$ cat src/rtl/or_sticky_n.sv
// or_sticky_n: N-input sticky OR aggregator with a four-phase req/ack port.
// Each input event sets a pending bit that holds until it is captured into
// the snapshot vector handed to the consumer. Events on a bit that is
// already pending are counted as lost and reported through ovf.
//
// Build option:
//   OR_STICKY_EDGE_EN  defined     -> rising edges of x are events
//                      not defined -> every cycle with x[i]=1 is an event
module or_sticky_n #(
    parameter int unsigned N = 8
) (
    input  logic         clock,
    input  logic         reset_,
    input  logic [N-1:0] x,
    input  logic [N-1:0] mask,
    output logic         req,
    input  logic         ack,
    output logic [N-1:0] vec,
    output logic         ovf,
    output logic         any
);

    localparam logic [1:0] IDLE    = 2'd0;
    localparam logic [1:0] REQ     = 2'd1;
    localparam logic [1:0] WAITLOW = 2'd2;

    logic [1:0]   state;
    logic [1:0]   state_next;
    logic [N-1:0] pending;
    logic [N-1:0] pending_next;
    logic [N-1:0] ev;
    logic [N-1:0] hit;
    logic [N-1:0] clr;
    logic         lost;
    logic         lost_next;
    logic         take;

`ifdef OR_STICKY_EDGE_EN
    logic [N-1:0] x_q;

    // Previous input sample for rising-edge detection.
    always_ff @(posedge clock or negedge reset_) begin
        if (!reset_) begin
            x_q <= '0;
        end else begin
            x_q <= x;
        end
    end

    // Only a 0->1 transition is an event; a held level counts once.
    always_comb begin
        ev = x & ~x_q;
    end
`else
    // Level mode: every cycle with the input high is an event.
    always_comb begin
        ev = x;
    end
`endif

    // Capture decision and next-state values for pending/lost/FSM.
    always_comb begin
        hit          = pending & mask;
        take         = (state == IDLE) && (hit != '0);
        clr          = take ? hit : '0;
        // A new event on a bit being cleared this cycle stays pending.
        pending_next = (pending & ~clr) | ev;
        lost_next    = (lost & ~take) | (|(ev & pending));
        state_next   = state;
        case (state)
            IDLE:    if (take) state_next = REQ;
            REQ:     if (ack)  state_next = WAITLOW;
            WAITLOW: if (!ack) state_next = IDLE;
            default: state_next = IDLE;
        endcase
    end

    // Sticky event bookkeeping and the registered status output.
    always_ff @(posedge clock or negedge reset_) begin
        if (!reset_) begin
            pending <= '0;
            lost    <= 1'b0;
            any     <= 1'b0;
        end else begin
            pending <= pending_next;
            lost    <= lost_next;
            any     <= |(pending_next & mask);
        end
    end

    // Handshake FSM; vec/ovf only change at the capture edge in IDLE.
    always_ff @(posedge clock or negedge reset_) begin
        if (!reset_) begin
            state <= IDLE;
            req   <= 1'b0;
            vec   <= '0;
            ovf   <= 1'b0;
        end else begin
            state <= state_next;
            if (take) begin
                vec <= hit;
                ovf <= lost;
                req <= 1'b1;
            end else if (state == REQ && ack) begin
                req <= 1'b0;
            end
        end
    end

`ifndef SYNTHESIS
    // The snapshot must not move while the consumer may be sampling it.
    a_snapshot_stable: assert property (
        @(posedge clock) disable iff (!reset_)
        req |=> (!req || ($stable(vec) && $stable(ovf))));

    // req is high exactly in the REQ state.
    a_req_state: assert property (
        @(posedge clock) disable iff (!reset_)
        req == (state == REQ));

    // The FSM never reaches the unused encoding.
    a_state_legal: assert property (
        @(posedge clock) disable iff (!reset_)
        state != 2'd3);
`endif

endmodule

$ cat config.mk
export PLATFORM = asap7
export DESIGN_NAME = or_sticky_n
export DESIGN_NICKNAME = d
export VERILOG_FILES = /design/src/rtl/or_sticky_n.sv
export SDC_FILE = /design/constraint.sdc
export NUM_CORES = 1
export LEC_CHECK = 0
export ABC_CLOCK_PERIOD_IN_PS = 250
export BUFFER_PORTS_ARGS = -buffer_cell BUFx2_ASAP7_75t_R
export CAP_MARGIN = 20
export CORE_MARGIN = 1.2
export CORE_UTILIZATION = 36
export CORNER = TC
export CTS_CLUSTER_DIAMETER = 10
export DETAILED_ROUTE_END_ITERATION = 8
export PLACE_DENSITY_LB_ADDON = 0.12
export SLEW_MARGIN = 20
export SYNTH_ARGS = -nofsm -noshare
export SYNTH_HDL_FRONTEND = slang
export SYNTH_SLANG_ARGS = --single-unit
$ cat constraint.sdc
# times in ps, capacitances in fF
create_clock -name clock -period 250 [get_ports clock]
set_input_delay 12.5 -clock clock [delete_from_list [all_inputs] [get_ports clock]]
set_output_delay 12.5 -clock clock [all_outputs]
set_load 10 [all_outputs]
$ cat asap7_excerpts/config.mk
# Some lines of asap7/config.mk
# The design's config.mk overrides what is set with ?=.
export DONT_USE_CELLS          = *x1p*_ASAP7* *xp*_ASAP7*
export DONT_USE_CELLS          += SDF* ICG*
export PLACE_DENSITY ?= 0.60
export MIN_ROUTING_LAYER       ?= M2
export MIN_CLK_ROUTING_LAYER   ?= M4
export MAX_ROUTING_LAYER       ?= M7
$ cat asap7_excerpts/tech.lef
# Some lines of asap7/lef/asap7_tech_1x_201209.lef
LAYER M2
  TYPE ROUTING ;
  DIRECTION HORIZONTAL ;
  WIDTH 0.018 ;
  PITCH 0.045 0.036 ;
END M2
LAYER M3
  TYPE ROUTING ;
  DIRECTION VERTICAL ;
  PITCH 0.036 ;
  WIDTH 0.018 ;
END M3
LAYER M4
  TYPE ROUTING ;
  DIRECTION HORIZONTAL ;
  PITCH 0.048 ;
  WIDTH 0.024 ;
END M4
LAYER M5
  TYPE ROUTING ;
  DIRECTION VERTICAL ;
  PITCH 0.048 ;
  WIDTH 0.024 ;
END M5
LAYER M6
  TYPE ROUTING ;
  DIRECTION HORIZONTAL ;
  PITCH 0.064 ;
  WIDTH 0.032 ;
END M6
LAYER M7
  TYPE ROUTING ;
  DIRECTION VERTICAL ;
  PITCH 0.064 ;
  WIDTH 0.032 ;
  TYPE ROUTING ;
  DIRECTION VERTICAL ;
END M7
# Some lines of asap7/lef/asap7sc7p5t_28_R_1x_220121a.lef
SITE asap7sc7p5t
  CLASS CORE ;
  SIZE 0.054 BY 0.270 ;
END asap7sc7p5t
$ cat asap7_excerpts/setRC.tcl
# Some lines of asap7/setRC.tcl
# kohm/um and fF/um, for estimates until the routed wires are extracted.
set_layer_rc -layer M2 -resistance 4.62311E-02 -capacitance 1.84542E-01
set_layer_rc -layer M3 -resistance 3.63251E-02 -capacitance 1.53955E-01
set_layer_rc -layer M4 -resistance 2.03083E-02 -capacitance 1.89434E-01
set_layer_rc -layer M5 -resistance 1.93005E-02 -capacitance 1.71593E-01
set_layer_rc -layer M6 -resistance 1.18619E-02 -capacitance 1.76146E-01
set_layer_rc -layer M7 -resistance 1.25311E-02 -capacitance 1.47030E-01
set_wire_rc -signal -resistance 3.23151E-02 -capacitance 1.73323E-01
set_wire_rc -clock -resistance 5.13971E-02 -capacitance 1.44549E-01
$ cat asap7_excerpts/cells.lib
/* Parts of the Liberty data used for synthesis and timing (excerpt, values as in the source).
   Cells: for some kinds of gate, the type with the most total area after synthesis of run 1. It
   also covers part of the worst setup path after synthesis of run 1. Some of that path's arcs have
   their delay table, with only the index points near the path's slews and loads. Of an arc's
   conditions, only those that set its delay on the path are kept. The other tables are samples, cut
   to their first index points. Units and nominal conditions, the same in each file, are given once.
   Everything else is left out. */
/* asap7/lib/NLDM/asap7sc7p5t_AO_RVT_TT_nldm_211120.lib.gz */
library (asap7sc7p5t_AO_RVT_TT_nldm_211120) {
  delay_model : table_lookup;
  capacitive_load_unit (1,ff);
  leakage_power_unit : "1pW";
  time_unit : "1ps";
  voltage_unit : "1V";
  nom_temperature : 25;
  nom_voltage : 0.7;
  operating_conditions (PVT_0P7V_25C) {
    process : 1;
    temperature : 25;
    voltage : 0.7;
  }
  lu_table_template (delay_template_7x7_x1) {
    variable_1 : input_net_transition;
    variable_2 : total_output_net_capacitance;
  }
  power_lut_template (power_template_7x7_x1) {
    variable_1 : input_transition_time;
    variable_2 : total_output_net_capacitance;
  }
  cell (AO21x1_ASAP7_75t_R) {
    area : 0.08748;
    leakage_power () {
      value : 121.333;
    }
    pin (Y) {
      direction : output;
      function : "(A1 * A2) + (B)";
      max_capacitance : 46.08;
      internal_power () {
        related_pin : "B";
        when : "(!A1 * !A2)";
        rise_power (power_template_7x7_x1) {
          index_1 ("5, 10");
          index_2 ("0.72, 1.44");
          values ( \
            "0.101072, 0.105126", \
            "0.096912, 0.100737" \
          );
        }
      }
    }
    pin (A1) {
      direction : input;
      capacitance : 0.556025;
    }
    pin (A2) {
      direction : input;
      capacitance : 0.57002;
    }
    pin (B) {
      direction : input;
      capacitance : 0.570737;
    }
  }
  cell (AO22x2_ASAP7_75t_R) {
    area : 0.1458;
    pin (Y) {
      direction : output;
      function : "(A1 * A2) + (B1 * B2)";
      max_capacitance : 92.16;
      timing () {
        related_pin : "B1";
        timing_sense : positive_unate;
        timing_type : combinational;
        when : "(!A1 * A2 * B2)";
        cell_fall (delay_template_7x7_x1) {
          index_1 ("10, 20");
          index_2 ("1.44, 2.88");
          values ( \
            "27.6212, 31.1223", \
            "30.5679, 34.0833" \
          );
        }
      }
    }
    pin (A1) {
      direction : input;
      capacitance : 0.510194;
    }
    pin (A2) {
      direction : input;
      capacitance : 0.558678;
    }
    pin (B1) {
      direction : input;
      capacitance : 0.546109;
    }
    pin (B2) {
      direction : input;
      capacitance : 0.584891;
    }
  }
  cell (AO32x2_ASAP7_75t_R) {
    area : 0.13122;
    pin (Y) {
      direction : output;
      function : "(A1 * A2 * A3) + (B1 * B2)";
      max_capacitance : 92.16;
      timing () {
        related_pin : "B1";
        timing_sense : positive_unate;
        timing_type : combinational;
        when : "(A1 * A2 * !A3 * B2)";
        cell_rise (delay_template_7x7_x1) {
          index_1 ("10, 20");
          index_2 ("1.44, 2.88, 5.76");
          values ( \
            "29.8177, 34.1495, 41.4104", \
            "32.9062, 37.3414, 44.5996" \
          );
        }
      }
    }
    pin (A1) {
      direction : input;
      capacitance : 0.508399;
    }
    pin (A2) {
      direction : input;
      capacitance : 0.416656;
    }
    pin (A3) {
      direction : input;
      capacitance : 0.463995;
    }
    pin (B1) {
      direction : input;
      capacitance : 0.444464;
    }
    pin (B2) {
      direction : input;
      capacitance : 0.401344;
    }
  }
}
/* asap7/lib/NLDM/asap7sc7p5t_INVBUF_RVT_TT_nldm_220122.lib.gz */
library (asap7sc7p5t_INVBUF_RVT_TT_nldm_211120) {
  lu_table_template (delay_template_7x7_x1) {
    variable_1 : input_net_transition;
    variable_2 : total_output_net_capacitance;
  }
  cell (BUFx6f_ASAP7_75t_R) {
    area : 0.1458;
    pin (Y) {
      direction : output;
      function : "A";
      max_capacitance : 184.32;
      timing () {
        related_pin : "A";
        timing_sense : positive_unate;
        timing_type : combinational;
        cell_rise (delay_template_7x7_x1) {
          index_1 ("10, 20");
          index_2 ("5.76, 11.52");
          values ( \
            "18.8364, 23.095", \
            "22.1322, 26.3731" \
          );
        }
      }
    }
    pin (A) {
      direction : input;
      capacitance : 1.20287;
    }
  }
  cell (INVx1_ASAP7_75t_R) {
    area : 0.04374;
    leakage_power () {
      value : 51.1588;
    }
    pin (Y) {
      direction : output;
      function : "!A";
      max_capacitance : 46.08;
    }
    pin (A) {
      direction : input;
      capacitance : 0.619928;
    }
  }
  cell (INVx2_ASAP7_75t_R) {
    area : 0.05832;
    pin (Y) {
      direction : output;
      function : "!A";
      max_capacitance : 92.16;
      timing () {
        related_pin : "A";
        timing_sense : negative_unate;
        timing_type : combinational;
        cell_fall (delay_template_7x7_x1) {
          index_1 ("20, 40");
          index_2 ("1.44, 2.88");
          values ( \
            "9.59509, 12.9774", \
            "12.5998, 17.2747" \
          );
        }
      }
    }
    pin (A) {
      direction : input;
      capacitance : 1.19281;
    }
  }
}
/* asap7/lib/NLDM/asap7sc7p5t_SEQ_RVT_TT_nldm_220123.lib */
library (asap7sc7p5t_SEQ_RVT_TT_nldm_220123) {
  lu_table_template (delay_template_7x7) {
    variable_1 : input_net_transition;
    variable_2 : total_output_net_capacitance;
  }
  power_lut_template (passive_power_template_7x1) {
    variable_1 : input_transition_time;
  }
  cell (DFFASRHQNx1_ASAP7_75t_R) {
    area : 0.37908;
    leakage_power () {
      value : 288.555;
    }
    pin (QN) {
      direction : output;
      function : "IQN";
      max_capacitance : 46.08;
      timing () {
        related_pin : "CLK";
        timing_sense : non_unate;
        timing_type : rising_edge;
        cell_rise (delay_template_7x7) {
          index_1 ("5, 10");
          index_2 ("1.44, 2.88, 5.76");
          values ( \
            "56.4726, 65.0016, 79.1087", \
            "58.1956, 66.7304, 80.8384" \
          );
        }
      }
    }
    pin (CLK) {
      direction : input;
      capacitance : 0.462899;
      internal_power () {
        when : "(!D * !RESETN * !SETN * !QN)";
        rise_power (passive_power_template_7x1) {
          index_1 ("5, 10, 20");
          values ( \
            "0.267014, 0.264108, 0.259228" \
          );
        }
      }
    }
    pin (D) {
      direction : input;
      capacitance : 0.561679;
    }
    pin (RESETN) {
      direction : input;
      capacitance : 0.73979;
    }
    pin (SETN) {
      direction : input;
      capacitance : 1.07945;
    }
    ff (IQN,IQNN) {
      clear : "!SETN";
      clocked_on : "CLK";
      next_state : "!D";
      preset : "!RESETN";
    }
  }
}
/* asap7/lib/NLDM/asap7sc7p5t_SIMPLE_RVT_TT_nldm_211120.lib.gz */
library (asap7sc7p5t_SIMPLE_RVT_TT_nldm_211120) {
  lu_table_template (delay_template_7x7_x1) {
    variable_1 : input_net_transition;
    variable_2 : total_output_net_capacitance;
  }
  cell (NAND2x1_ASAP7_75t_R) {
    area : 0.08748;
    leakage_power () {
      value : 91.2355;
    }
    pin (Y) {
      direction : output;
      function : "(!A) + (!B)";
      max_capacitance : 46.08;
    }
    pin (A) {
      direction : input;
      capacitance : 0.990183;
    }
    pin (B) {
      direction : input;
      capacitance : 0.990331;
    }
  }
  cell (NAND2x2_ASAP7_75t_R) {
    area : 0.1458;
    pin (Y) {
      direction : output;
      function : "(!A) + (!B)";
      max_capacitance : 92.16;
      timing () {
        related_pin : "B";
        timing_sense : negative_unate;
        timing_type : combinational;
        cell_rise (delay_template_7x7_x1) {
          index_1 ("5, 10, 20, 40");
          index_2 ("1.44, 2.88");
          values ( \
            "8.55846, 11.6375", \
            "10.295, 13.3457", \
            "13.4508, 16.9193", \
            "17.9853, 22.6464" \
          );
        }
      }
    }
    pin (A) {
      direction : input;
      capacitance : 1.92205;
    }
    pin (B) {
      direction : input;
      capacitance : 2.03952;
    }
  }
  cell (OR4x1_ASAP7_75t_R) {
    area : 0.10206;
    pin (Y) {
      direction : output;
      function : "(A) + (B) + (C) + (D)";
      max_capacitance : 46.08;
      timing () {
        related_pin : "D";
        timing_sense : positive_unate;
        timing_type : combinational;
        cell_fall (delay_template_7x7_x1) {
          index_1 ("10, 20");
          index_2 ("0.72, 1.44");
          values ( \
            "37.6846, 41.7428", \
            "39.549, 43.6281" \
          );
        }
      }
    }
    pin (A) {
      direction : input;
      capacitance : 0.596175;
    }
    pin (B) {
      direction : input;
      capacitance : 0.551855;
    }
    pin (C) {
      direction : input;
      capacitance : 0.547777;
    }
    pin (D) {
      direction : input;
      capacitance : 0.567232;
    }
  }
}
==> The excerpt's cells in the synthesized netlist of run 1 <==
{ "synth_cell_usage": {"columns": ["cell", "n", "area_um2"], "rows": [
  ["DFFASRHQNx1", 22, 8.340],
  ["AO21x1", 14, 1.225],
  ["INVx1", 21, 0.919],
  ["NAND2x1", 8, 0.700],
  ["BUFx6f", 3, 0.437],
  ["AO32x2", 2, 0.262],
  ["INVx2", 4, 0.233],
  ["OR4x1", 2, 0.204],
  ["AO22x2", 1, 0.146],
  ["NAND2x2", 1, 0.146],
  ["types not in the excerpt (16)", 36, 4.287],
  ["total", 114, 16.898]
]} }

==> Slew, load and delay along the worst setup path after synthesis of run 1 <==
OpenSTA, ideal clock, no wires.
{ "synth_launch": {"kind": "flip-flop to flip-flop", "launch_clk_at_ps": 0.0} }
{ "synth_path_arcs": {"columns": ["cell", "pins", "edge_in_out", "in_slew_ps", "fanout", "output_load_fF", "arc_delay_ps", "t_out_ps"], "rows": [
  ["DFFASRHQNx1", "CLK -> QN", "rise -> rise", 0.0, 2, 2.31, 59.9, 59.9],
  ["INVx2", "A -> Y", "rise -> fall", 34.1, 3, 1.47, 11.8, 71.7],
  ["AO22x2", "B1 -> Y", "fall -> fall", 12.6, 2, 1.15, 27.7, 99.4],
  ["OR4x1", "D -> Y", "fall -> fall", 10.7, 1, 1.20, 40.5, 139.9],
  ["BUFx6f", "A -> Y", "fall -> fall", 17.5, 10, 6.97, 23.4, 163.3],
  ["NAND2x2", "B -> Y", "fall -> rise", 12.7, 3, 2.09, 12.6, 175.9],
  ["BUFx6f", "A -> Y", "rise -> rise", 17.3, 10, 6.82, 22.0, 197.9],
  ["AO32x2", "B1 -> Y", "rise -> rise", 14.4, 1, 0.56, 28.5, 226.4]
]} }
{ "synth_path_end": {"t_arrival_ps": 226.4, "required_time_ps": 227.2, "slack_ps": 0.8} }

==> results of run 1 <==
per-stage QoR:
| step | setup WS [ps] | hold slack, ps |
|---|---|---|
| floorplan | 0.841 | -8.66 |
| global placement | 2.21 | 27.9 |
| CTS | 1.76 | 1.42 |
| finish | 1.64 | 1.84 |
| detailed placement | -3.82 | 28.2 |
| global route | -6.81 | 0.529 |
cells in the final DEF (no fill, tap or decap), types with 2 or more instances in the layout:
cell / netlist / layout
OA21x2: 2 / 2
AND3x1: 4 / 4
BUFx2: 0 / 67
INVx1: 21 / 21
AO32x1: 2 / 2
NAND2x1: 8 / 9
OAI21x1: 5 / 5
AO22x2: 1 / 2
BUFx3: 0 / 9
AO21x1: 14 / 14
AO22x1: 8 / 7
AO32x2: 2 / 2
INVx2: 4 / 4
TIEHIx1: 1 / 22
AND4x2: 4 / 4
AND2x2: 2 / 2
DFFASRHQNx1: 22 / 22
sequential cells by signal, summed over array words and instances, names as in the netlist:
register / flops
vec: 8
any: 1
lost: 1
pending: 8
req: 1
ovf: 1
state: 2
power by group through the flow:
stage               registers (mW)  clock network, mW  logic (mW)
floorplan                    0.172                  0       0.244
global placement             0.173                  0       0.294
global route                 0.172             0.0629       0.330
detailed placement           0.174                  0       0.295
CTS                          0.169             0.0600       0.316
finish                       0.169             0.0587       0.315
final cells by class:
type | count | area share
clock buffers | 4 | 0.0158
inverters | 25 | 0.0463
multi-input cells | 64 | 0.283
flip-flops and latches | 22 | 0.335
well taps | 48 | 0.0562
tie cells | 22 | 0.0387
repair buffers | 74 | 0.225
routing by layer:
| metal | vias up | global-route usage |
|---|---|---|
| M2 | 797 | 0.116 |
| M6 | 0 | 0 |
| M7 | - | 0 |
| M4 | 23 | 0.0155 |
| M3 | 69 | 0.110 |
| M5 | 0 | 0.0253 |
| M1 | 563 | - |
worst max path at each step:
stage	from	endpoint	slack [ps]	cells past startpoint
2_1_floorplan	pending[5]	vec[6]	0.8	7
3_3_place_gp	pending[4]	any	2	6
3_5_place_dp	pending[4]	any	-4	6
4_1_cts	pending[5]	vec[5]	2	5
5_1_grt	pending[5]	vec[5]	-7	5
6_report	pending[0]	any	2	6
worst max-delay path, cell delays in order, from the launching register on:
cell	delay [ps]
DFFASRHQNx1	70
INVx2	11
AO22x2	27
OR4x2	59
BUFx6f	27
AO21x1	24
NAND3x1	12
timing repair:
item,4_1_cts,5_1_grt
setup buffers,1,0
hold buffers,35,0
gates cloned,1,0
setup endpoints to repair,5,12
gates resized for setup,3,1
hold endpoints to repair,42,0
pin swaps,2,6
logic make-up (layout without fill, tap and decap cells):
| group | count (synthesis) | in the layout |
|---|---|---|
| buffers and inverters | 28 | 103 |
| and+or+nand+nor | 25 | 26 |
| DFF | 22 | 22 |
| other | 1 | 22 |
| xor gates and xnor gates | 1 | 1 |
| AOI/OAI and AO/OA | 37 | 37 |
==> metrics.txt, run 1 <==
CTS max path bufs=2; largest net degree at the start of global routing=23; worst slew pin tran=101 ps; simple-gate share of the synthesized area=0.151; power share of the clock group=0.108; CP required=280 ps; clock root cell=BUFx2; routed wire length per instance=1.46 um; first-pass GRT wire length=623 um; Max Cap Viol=0; GPL Wtd Cong=0.509; Yosys top cell by area=DFFASRHQNx1; cell count of the worst reg-to-reg path=6; Reg2Reg Setup Slack=2 ps; Seq/Total Area, Yosys=0.494; Mapped Area=16.9 um2; Sequential Area=8.34 um2; Worst-path clk slew=39 ps; die height=9.25 um; post-route setup TNS=0 ps; Final nets=231; pwr/cell area=21800 nW/um2; DR iter-0 viols=44; largest family of logic cells by synthesized area=compound AO/OA/AOI/OAI gates; routed vias/inst=5.61; Min Clock Period, post-route=248 ps; Detailed Place HPWL=272 um; diode count=0; H-tree depth=1; Util after Layout=0.564; CP endpoint kind=flip-flop; crit path kind=reg2reg; synth top area cells=DFFASRHQNx1 (49%), AO21x1 (7.2%), AO22x1 (6.2%); via count=1452; Syn Area/Cell=0.148 um2; die area=85.6 um2; Inserted Clock Buffers=3; period utilisation layout=0.993; f_max=4030 MHz; core box area=44.1 um2; Final setup viols=0; Filler cells=259; I/O pins=30; Lkg Pwr=17.3 nW; synth cell count leaders=DFFASRHQNx1 (22), INVx1 (21), AO21x1 (14); Skew-Pair Late Insertion Delay=49 ps; # DRC=0; Initial Util=0.383; Worst slew margin=0.685; Gate power share=0.580; Multi-input gate area=7.04 um2; Switching Fraction=0.442; Worst Setup Start Kind=flip-flop; Synth top area share=0.494; top sig layer=M5; clock sinks=22; async set-reset flop share out of synthesis=1.00; Detailed Route WL=379 um; critical path peak fanout=7; M4 routed WL=28 um; Placed Area=21.7 um2; Final Hold Vio Count=0; Ys Warns=1; Routed M3 length=183 um; P_sw=0.240 mW; CTS tree=done; Distinct cells, synth=26; # rows=24; worst hold path type=in2async; ANT nets after route=0; R2R Path End=any; Adder-Cell Fraction of Synth Area=0; unrepaired setup endpoints after global routing=yes; synthesized netlist cell count=114; FF-to-FF Start=pending[0]; highest ir drop seen on vdd=4020 uV; WP data arrival=278 ps; XOR/XNOR share of the synthesized area=0.00949; Final Max Tran Viols=0; final instance area=24.9 um2; Synth Register Bits=22; PortBufs=29; GRT Overall Usage=0.0550; Final Non-Filler Cells=259; gr ovfl total=0; area delta synth->final=47.3%; Pint=0.303 mW; router iterations before antenna repair=2; Worst Skew=4.25 ps; Die W=9.25 um; complex-gate fraction of the synthesized area=0.249; dpl cells=218; most common cell in the synthesized netlist=DFFASRHQNx1; M2 wire length=145 um; sequential fraction of design power=0.312; Main synth FF type=DFFASRHQNx1; share of cells above drive strength 1=0.474; vias in the first global route=1451; total power=0.543 mW; status=complete, no violations
No activity file was read; power rests on OpenSTA's default activity.
==> run 2, diff against run 1 <==
- CORE_UTILIZATION: 36 -> 48
==> run 2 against run 1 <==
  * First-iteration DRC count shrank 4.5%
  * Combinational power up 1%
  * Design area down 1.4%
  * Clock skew is 0.54 ps lower
  * Clock power is 28% lower
  * Via count grew 1.1%
  * Total power shrank 2.2%
  * Sequential share of layout area up 0.48 points
  * Global-route usage up 1.5 points
  * Setup slack worse by 1.1 ps
  * Largest cell class unchanged
  * Largest power group unchanged
==> metrics.txt, run 2 (synthesis results as in run 1) <==
crit path kind=reg2reg (unchanged); worst hold path type=in2async (unchanged); P_sw=0.240 mW (about the same); Detailed Route WL=387 um (was 379 um); Gate power share=0.600 (was 0.580); # rows=21 (was 24); die area=69.4 um2 (was 85.6 um2); first-pass GRT wire length=612 um (was 623 um); Skew-Pair Late Insertion Delay=47 ps (was 49 ps); Final nets=230 (was 231); Min Clock Period, post-route=249 ps (was 248 ps); sequential fraction of design power=0.320 (was 0.312); Filler cells=176 (was 259); Pint=0.291 mW (was 0.303 mW); largest net degree at the start of global routing=23 (unchanged); diode count=0 (unchanged); DR iter-0 viols=42 (was 44); highest ir drop seen on vdd=11500 uV (was 4020 uV); Util after Layout=0.735 (was 0.564); Final setup viols=0 (unchanged); GRT Overall Usage=0.0695 (was 0.0550); commonest non-fill, non-tap cells in the layout=BUFx2 (64), DFFASRHQNx1 (22), TIEHIx1 (22), INVx1 (21), AO21x1 (14) (was BUFx2 (67), DFFASRHQNx1 (22), TIEHIx1 (22), INVx1 (21), AO21x1 (14)); die height=8.33 um (was 9.25 um); CP required=281 ps (was 280 ps); routed vias/inst=5.85 (was 5.61); vias in the first global route=1372 (was 1451); worst stage delay on the critical path=71 ps (was 70 ps); Worst Setup Start Kind=flip-flop (unchanged); # DRC=0 (unchanged); via count=1468 (was 1452); commonest non-fill, non-tap cell in the layout=BUFx2 (unchanged); WP buf/inv=1 (was 2); CTS tree=done (unchanged); crit path cell chain=INVx1, AO22x1, OR4x2, NAND2x2, AO32x2 (was INVx2, AO22x2, OR4x2, BUFx6f, AO21x1, NAND3x1); H-tree depth=1 (unchanged); core box area=33.4 um2 (was 44.1 um2); period utilisation layout=0.998 (was 0.993); Final Max Tran Viols=0 (unchanged); I/O pins=30 (unchanged); PortBufs=29 (unchanged); Worst-path clk slew=35 ps (was 39 ps); post-route setup TNS=0 ps (unchanged); GPL Wtd Cong=0.474 (was 0.509); critical path peak fanout=6 (was 7); clock sinks=22 (unchanged); total power=0.531 mW (was 0.543 mW); clock root cell=BUFx2 (unchanged); Largest delay share family, worst path=simple AND/OR/NAND/NOR gates (unchanged); gr ovfl total=0 (unchanged); Die W=8.33 um (was 9.25 um); CP endpoint kind=flip-flop (unchanged); unrepaired setup endpoints after global routing=yes (unchanged); power share of the clock group=0.079 (was 0.108); Slowest cell on crit path=DFFASRHQNx1 (unchanged); Inserted Clock Buffers=3 (unchanged); Initial Util=0.506 (was 0.383); area delta synth->final=45.2% (was 47.3%); status=complete, no violations (unchanged); Top Registers=pending x8, vec x8, state x2 (unchanged); ANT nets after route=0 (unchanged); router iterations before antenna repair=3 (was 2); Worst slew margin=0.702 (was 0.685); f_max=4010 MHz (was 4030 MHz); Worst Skew=3.71 ps (was 4.25 ps); routed wire length per instance=1.54 um (was 1.46 um); worst slew pin tran=95.5 ps (was 101 ps); WP data arrival=281 ps (was 278 ps); hold_ws=1.35 ps (was 1.84 ps); Detailed Place HPWL=270 um (was 272 um); Lkg Pwr=17.3 nW (about the same); share of cells above drive strength 1=0.469 (was 0.474); Final Hold Vio Count=0 (unchanged); CTS max path bufs=2 (unchanged); Max Cap Viol=0 (unchanged); pwr/cell area=21600 nW/um2 (was 21800 nW/um2); Switching Fraction=0.452 (was 0.442)
[run 2: per-stage QoR]
| stage | area [um2] | cells | setup slack (ps) |
|---|---|---|---|
| finish | 24.5 | 251 | 0.559 |
| global route | 24.5 | 251 | -8.55 |
| CTS | 24.2 | 249 | 0.0658 |
| detailed placement | 21.6 | 213 | -4.83 |
| global placement | 21.6 | 213 | 1.39 |
| floorplan | 17.8 | 135 | 0.841 |
[run 2: area by class of cell]
| cell class | count | area (um2) | share of cell area |
|---|---|---|---|
| Inverter | 25 | 1.15 | 0.0469 |
| Sequential cell | 22 | 8.34 | 0.340 |
| Tie cell | 22 | 0.962 | 0.0392 |
| Multi-Input combinational cell | 64 | 7.09 | 0.289 |
| Timing Repair Buffer | 73 | 5.55 | 0.226 |
| Clock buffer | 3 | 0.219 | 0.00891 |
| Tap cell | 42 | 1.22 | 0.0499 |
[run 2: power groups by stage]
| stage | clock [mW] | combinational (mW) | sequential, mW |
|---|---|---|---|
| 2_1_floorplan | 0 | 0.244 | 0.172 |
| 3_3_place_gp | 0 | 0.293 | 0.173 |
| 3_5_place_dp | 0 | 0.294 | 0.174 |
| 4_1_cts | 0.0425 | 0.312 | 0.170 |
| 5_1_grt | 0.0450 | 0.330 | 0.172 |
| 6_report | 0.0422 | 0.319 | 0.170 |
[run 2: final timing paths]
path | from | endpoint | slack (ps) | cells past startpoint
min in group clock | ack | state[0] | 4 | 4
worst min register to register | req | req | 54 | 1
worst max-delay path | pending[4] | vec[7] | 0.6 | 5
max in group asynchronous | reset_ | vec[7] | 220 | 3
worst min-delay path | reset_ | pending[1] | 1 | 3
worst max register to register | pending[4] | vec[7] | 0.6 | 5
[run 2: worst reg2reg max path, stage by stage (launching register included)]
cell and delay [ps]:
DFFASRHQNx1 71, INVx1 16, AO22x1 29, OR4x2 57
NAND2x2 28, AO32x2 33
[run 2: timing repair]
| item | 4_1_cts | 5_1_grt |
|---|---|---|
| endpoints found under the hold margin | 41 | 0 |
| setup buffers | 0 | 2 |
| gates resized for setup | 1 | 2 |
| pin swaps | 1 | 10 |
| cloned | 1 | 0 |
| endpoints found under the setup margin | 4 | 12 |
| hold buffers | 32 | 0 |
[run 2: layer usage]
layer	vias up	routed length, um	share of wire	track usage
M1	560	-	-	-
M2	792	119	0.31	0.138
M3	88	208	0.54	0.149
M4	28	34	0.088	0.0180
M5	0	25	0.065	0.0342
M6	0	0	0	0
M7	-	0	0	0
==> run 3, diff against run 2 <==
- REMOVE_ABC_BUFFERS: not set -> 1
==> run 3 against run 2 <==
  * Clock power up 34%
  * Routed wire length down 4.4%
  * Worst hold slack better by 2.3 ps
  * Setup slack gained 2.0 ps
  * Critical path type unchanged
  * Critical endpoint is now vec[0]
  * Largest cell class unchanged
==> metrics.txt, run 3 (synthesis results as in run 1) <==
dpl ws=-2.13 ps (was -4.83 ps); Worst slew margin=0.704 (was 0.702); WP buf/inv=1 (unchanged); pwr/cell area=22000 nW/um2 (was 21600 nW/um2); Max Cap Viol=0 (unchanged); die height=8.33 um (unchanged); Final setup viols=0 (unchanged); first-pass GRT wire length=611 um (was 612 um); unrepaired setup endpoints after global routing=yes (unchanged); Die W=8.33 um (unchanged); Final Max Tran Viols=0 (unchanged); Filler cells=156 (was 176); worst hold path type=in2reg (was in2async); worst slew pin tran=94.7 ps (was 95.5 ps); # DRC=0 (unchanged); CTS tree=done (unchanged); Min Clock Period, post-route=247 ps (was 249 ps); clock sinks=22 (unchanged); diode count=0 (unchanged); Multi-input gate area=7.04 um2 (was 7.09 um2); highest ir drop seen on vdd=14600 uV (was 11500 uV); ANT nets after route=0 (unchanged); clock root cell=BUFx2 (unchanged); routed vias/inst=5.73 (was 5.85); Initial Util=0.506 (unchanged); area delta synth->final=47.3% (was 45.2%); Final Hold Vio Count=0 (unchanged); GRT Overall Usage=0.0695 (about the same); largest net degree at the start of global routing=23 (unchanged); # rows=21 (unchanged); Final Non-Filler Cells=255 (was 251); commonest non-fill, non-tap cell in the layout=BUFx2 (unchanged); Final nets=233 (was 230); crit path kind=reg2reg (unchanged); DR iter-0 viols=40 (was 42); f_max=4040 MHz (was 4010 MHz); post-route setup TNS=0 ps (unchanged); Slowest cell on crit path=DFFASRHQNx1 (unchanged); CTS max path bufs=2 (unchanged); hold_ws=3.62 ps (was 1.35 ps); Top Registers=pending x8, vec x8, state x2 (unchanged); WP data arrival=280 ps (was 281 ps); Inserted Clock Buffers=3 (unchanged); H-tree depth=1 (unchanged); die area=69.4 um2 (unchanged); period utilisation layout=0.990 (was 0.998); Reg2Reg Setup Slack=3 ps (was 0.6 ps); Worst-path clk slew=36 ps (was 35 ps); Sequential Area=8.34 um2 (unchanged); CP required=283 ps (was 281 ps); I/O pins=30 (unchanged); final instance area=24.9 um2 (was 24.5 um2); PortBufs=29 (unchanged); Lkg Pwr=17.6 nW (was 17.3 nW); status=complete, no violations (unchanged); GPL Wtd Cong=0.517 (was 0.474); gr ovfl total=0 (unchanged); router iterations before antenna repair=4 (was 3); Skew-Pair Late Insertion Delay=48 ps (was 47 ps); Detailed Route WL=370 um (was 387 um); Detailed Place HPWL=260 um (was 270 um); dpl cells=211 (was 213); core box area=33.4 um2 (unchanged); Setup WS post-layout=2.57 ps (was 0.559 ps); share of cells above drive strength 1=0.479 (was 0.469); Largest delay share family, worst path=simple AND/OR/NAND/NOR gates (unchanged); CP endpoint kind=flip-flop (unchanged); commonest non-fill, non-tap cells in the layout=BUFx2 (67), DFFASRHQNx1 (22), TIEHIx1 (22), INVx1 (21), AO21x1 (14) (was BUFx2 (64), DFFASRHQNx1 (22), TIEHIx1 (22), INVx1 (21), AO21x1 (14)); critical path peak fanout=5 (was 6); vias in the first global route=1418 (was 1372); via count=1460 (was 1468); worst stage delay on the critical path=67 ps (was 71 ps); routed wire length per instance=1.45 um (was 1.54 um); Placed Area=21.4 um2 (was 21.6 um2); crit path cell chain=INVx1, AO22x1, OR4x2, NAND2x1, AO21x1 (was INVx1, AO22x1, OR4x2, NAND2x2, AO32x2); Worst Setup Start Kind=flip-flop (unchanged); Worst Skew=4.26 ps (was 3.71 ps)
-- run 3: final timing paths --
check	start	end	cells after the start
setup / recovery	pending[4]	vec[0]	5
hold / removal	mask[3]	vec[3]	3
setup reg to reg	pending[4]	vec[0]	5
hold reg to reg	req	req	1
max in group asynchronous	reset_	pending[3]	4
min in group asynchronous	reset_	pending[6]	4
-- run 3: worst min-delay path, cell delays in order --
cell    delay [ps]
BUFx2           15
BUFx2           21
AO32x1          23
-- run 3: through the flow --
step,power [mW],utilization
after floorplan,0.399,-
after global placement,0.465,0.642
after detailed placement,0.466,0.642
after CTS,0.541,0.738
after global routing,0.566,0.746
final,0.546,0.746
-- run 3: metal layers --
layer / up-vias / wire length (um) / track usage / share of wire
M2: 771 / 121 / 0.146 / 0.33
M6: 0 / 0 / 0 / 0
M1: 567 / - / - / -
M4: 28 / 36 / 0.0198 / 0.097
M3: 94 / 187 / 0.139 / 0.51
M7: - / 0 / 0 / 0
M5: 0 / 25 / 0.0367 / 0.068
-- run 3: layout make-up --
type,count,area share
Clock buffer,4,0.0158
Inverter,25,0.0463
Multi-Input combinational cell,64,0.283
Sequential cell,22,0.335
Tap cell,42,0.0492
Tie cell,22,0.0387
Timing Repair Buffer,76,0.232
-- run 3: timing repair --
action                                 CTS  global route
endpoints found under the hold margin   42             3
gates resized for setup                  3             1
pin swaps                                2             2
setup endpoints to repair                4            11
hold buffers                            34             1
cloned                                   1             0
setup buffers                            2             2
-- run 3: where the power goes --
| part | internal (mW) | switching, mW |
|---|---|---|
| Clock | 0.0258 | 0.0309 |
| Sequential | 0.150 | 0.0195 |
| Combinational | 0.130 | 0.190 |
| Total | 0.306 | 0.241 |
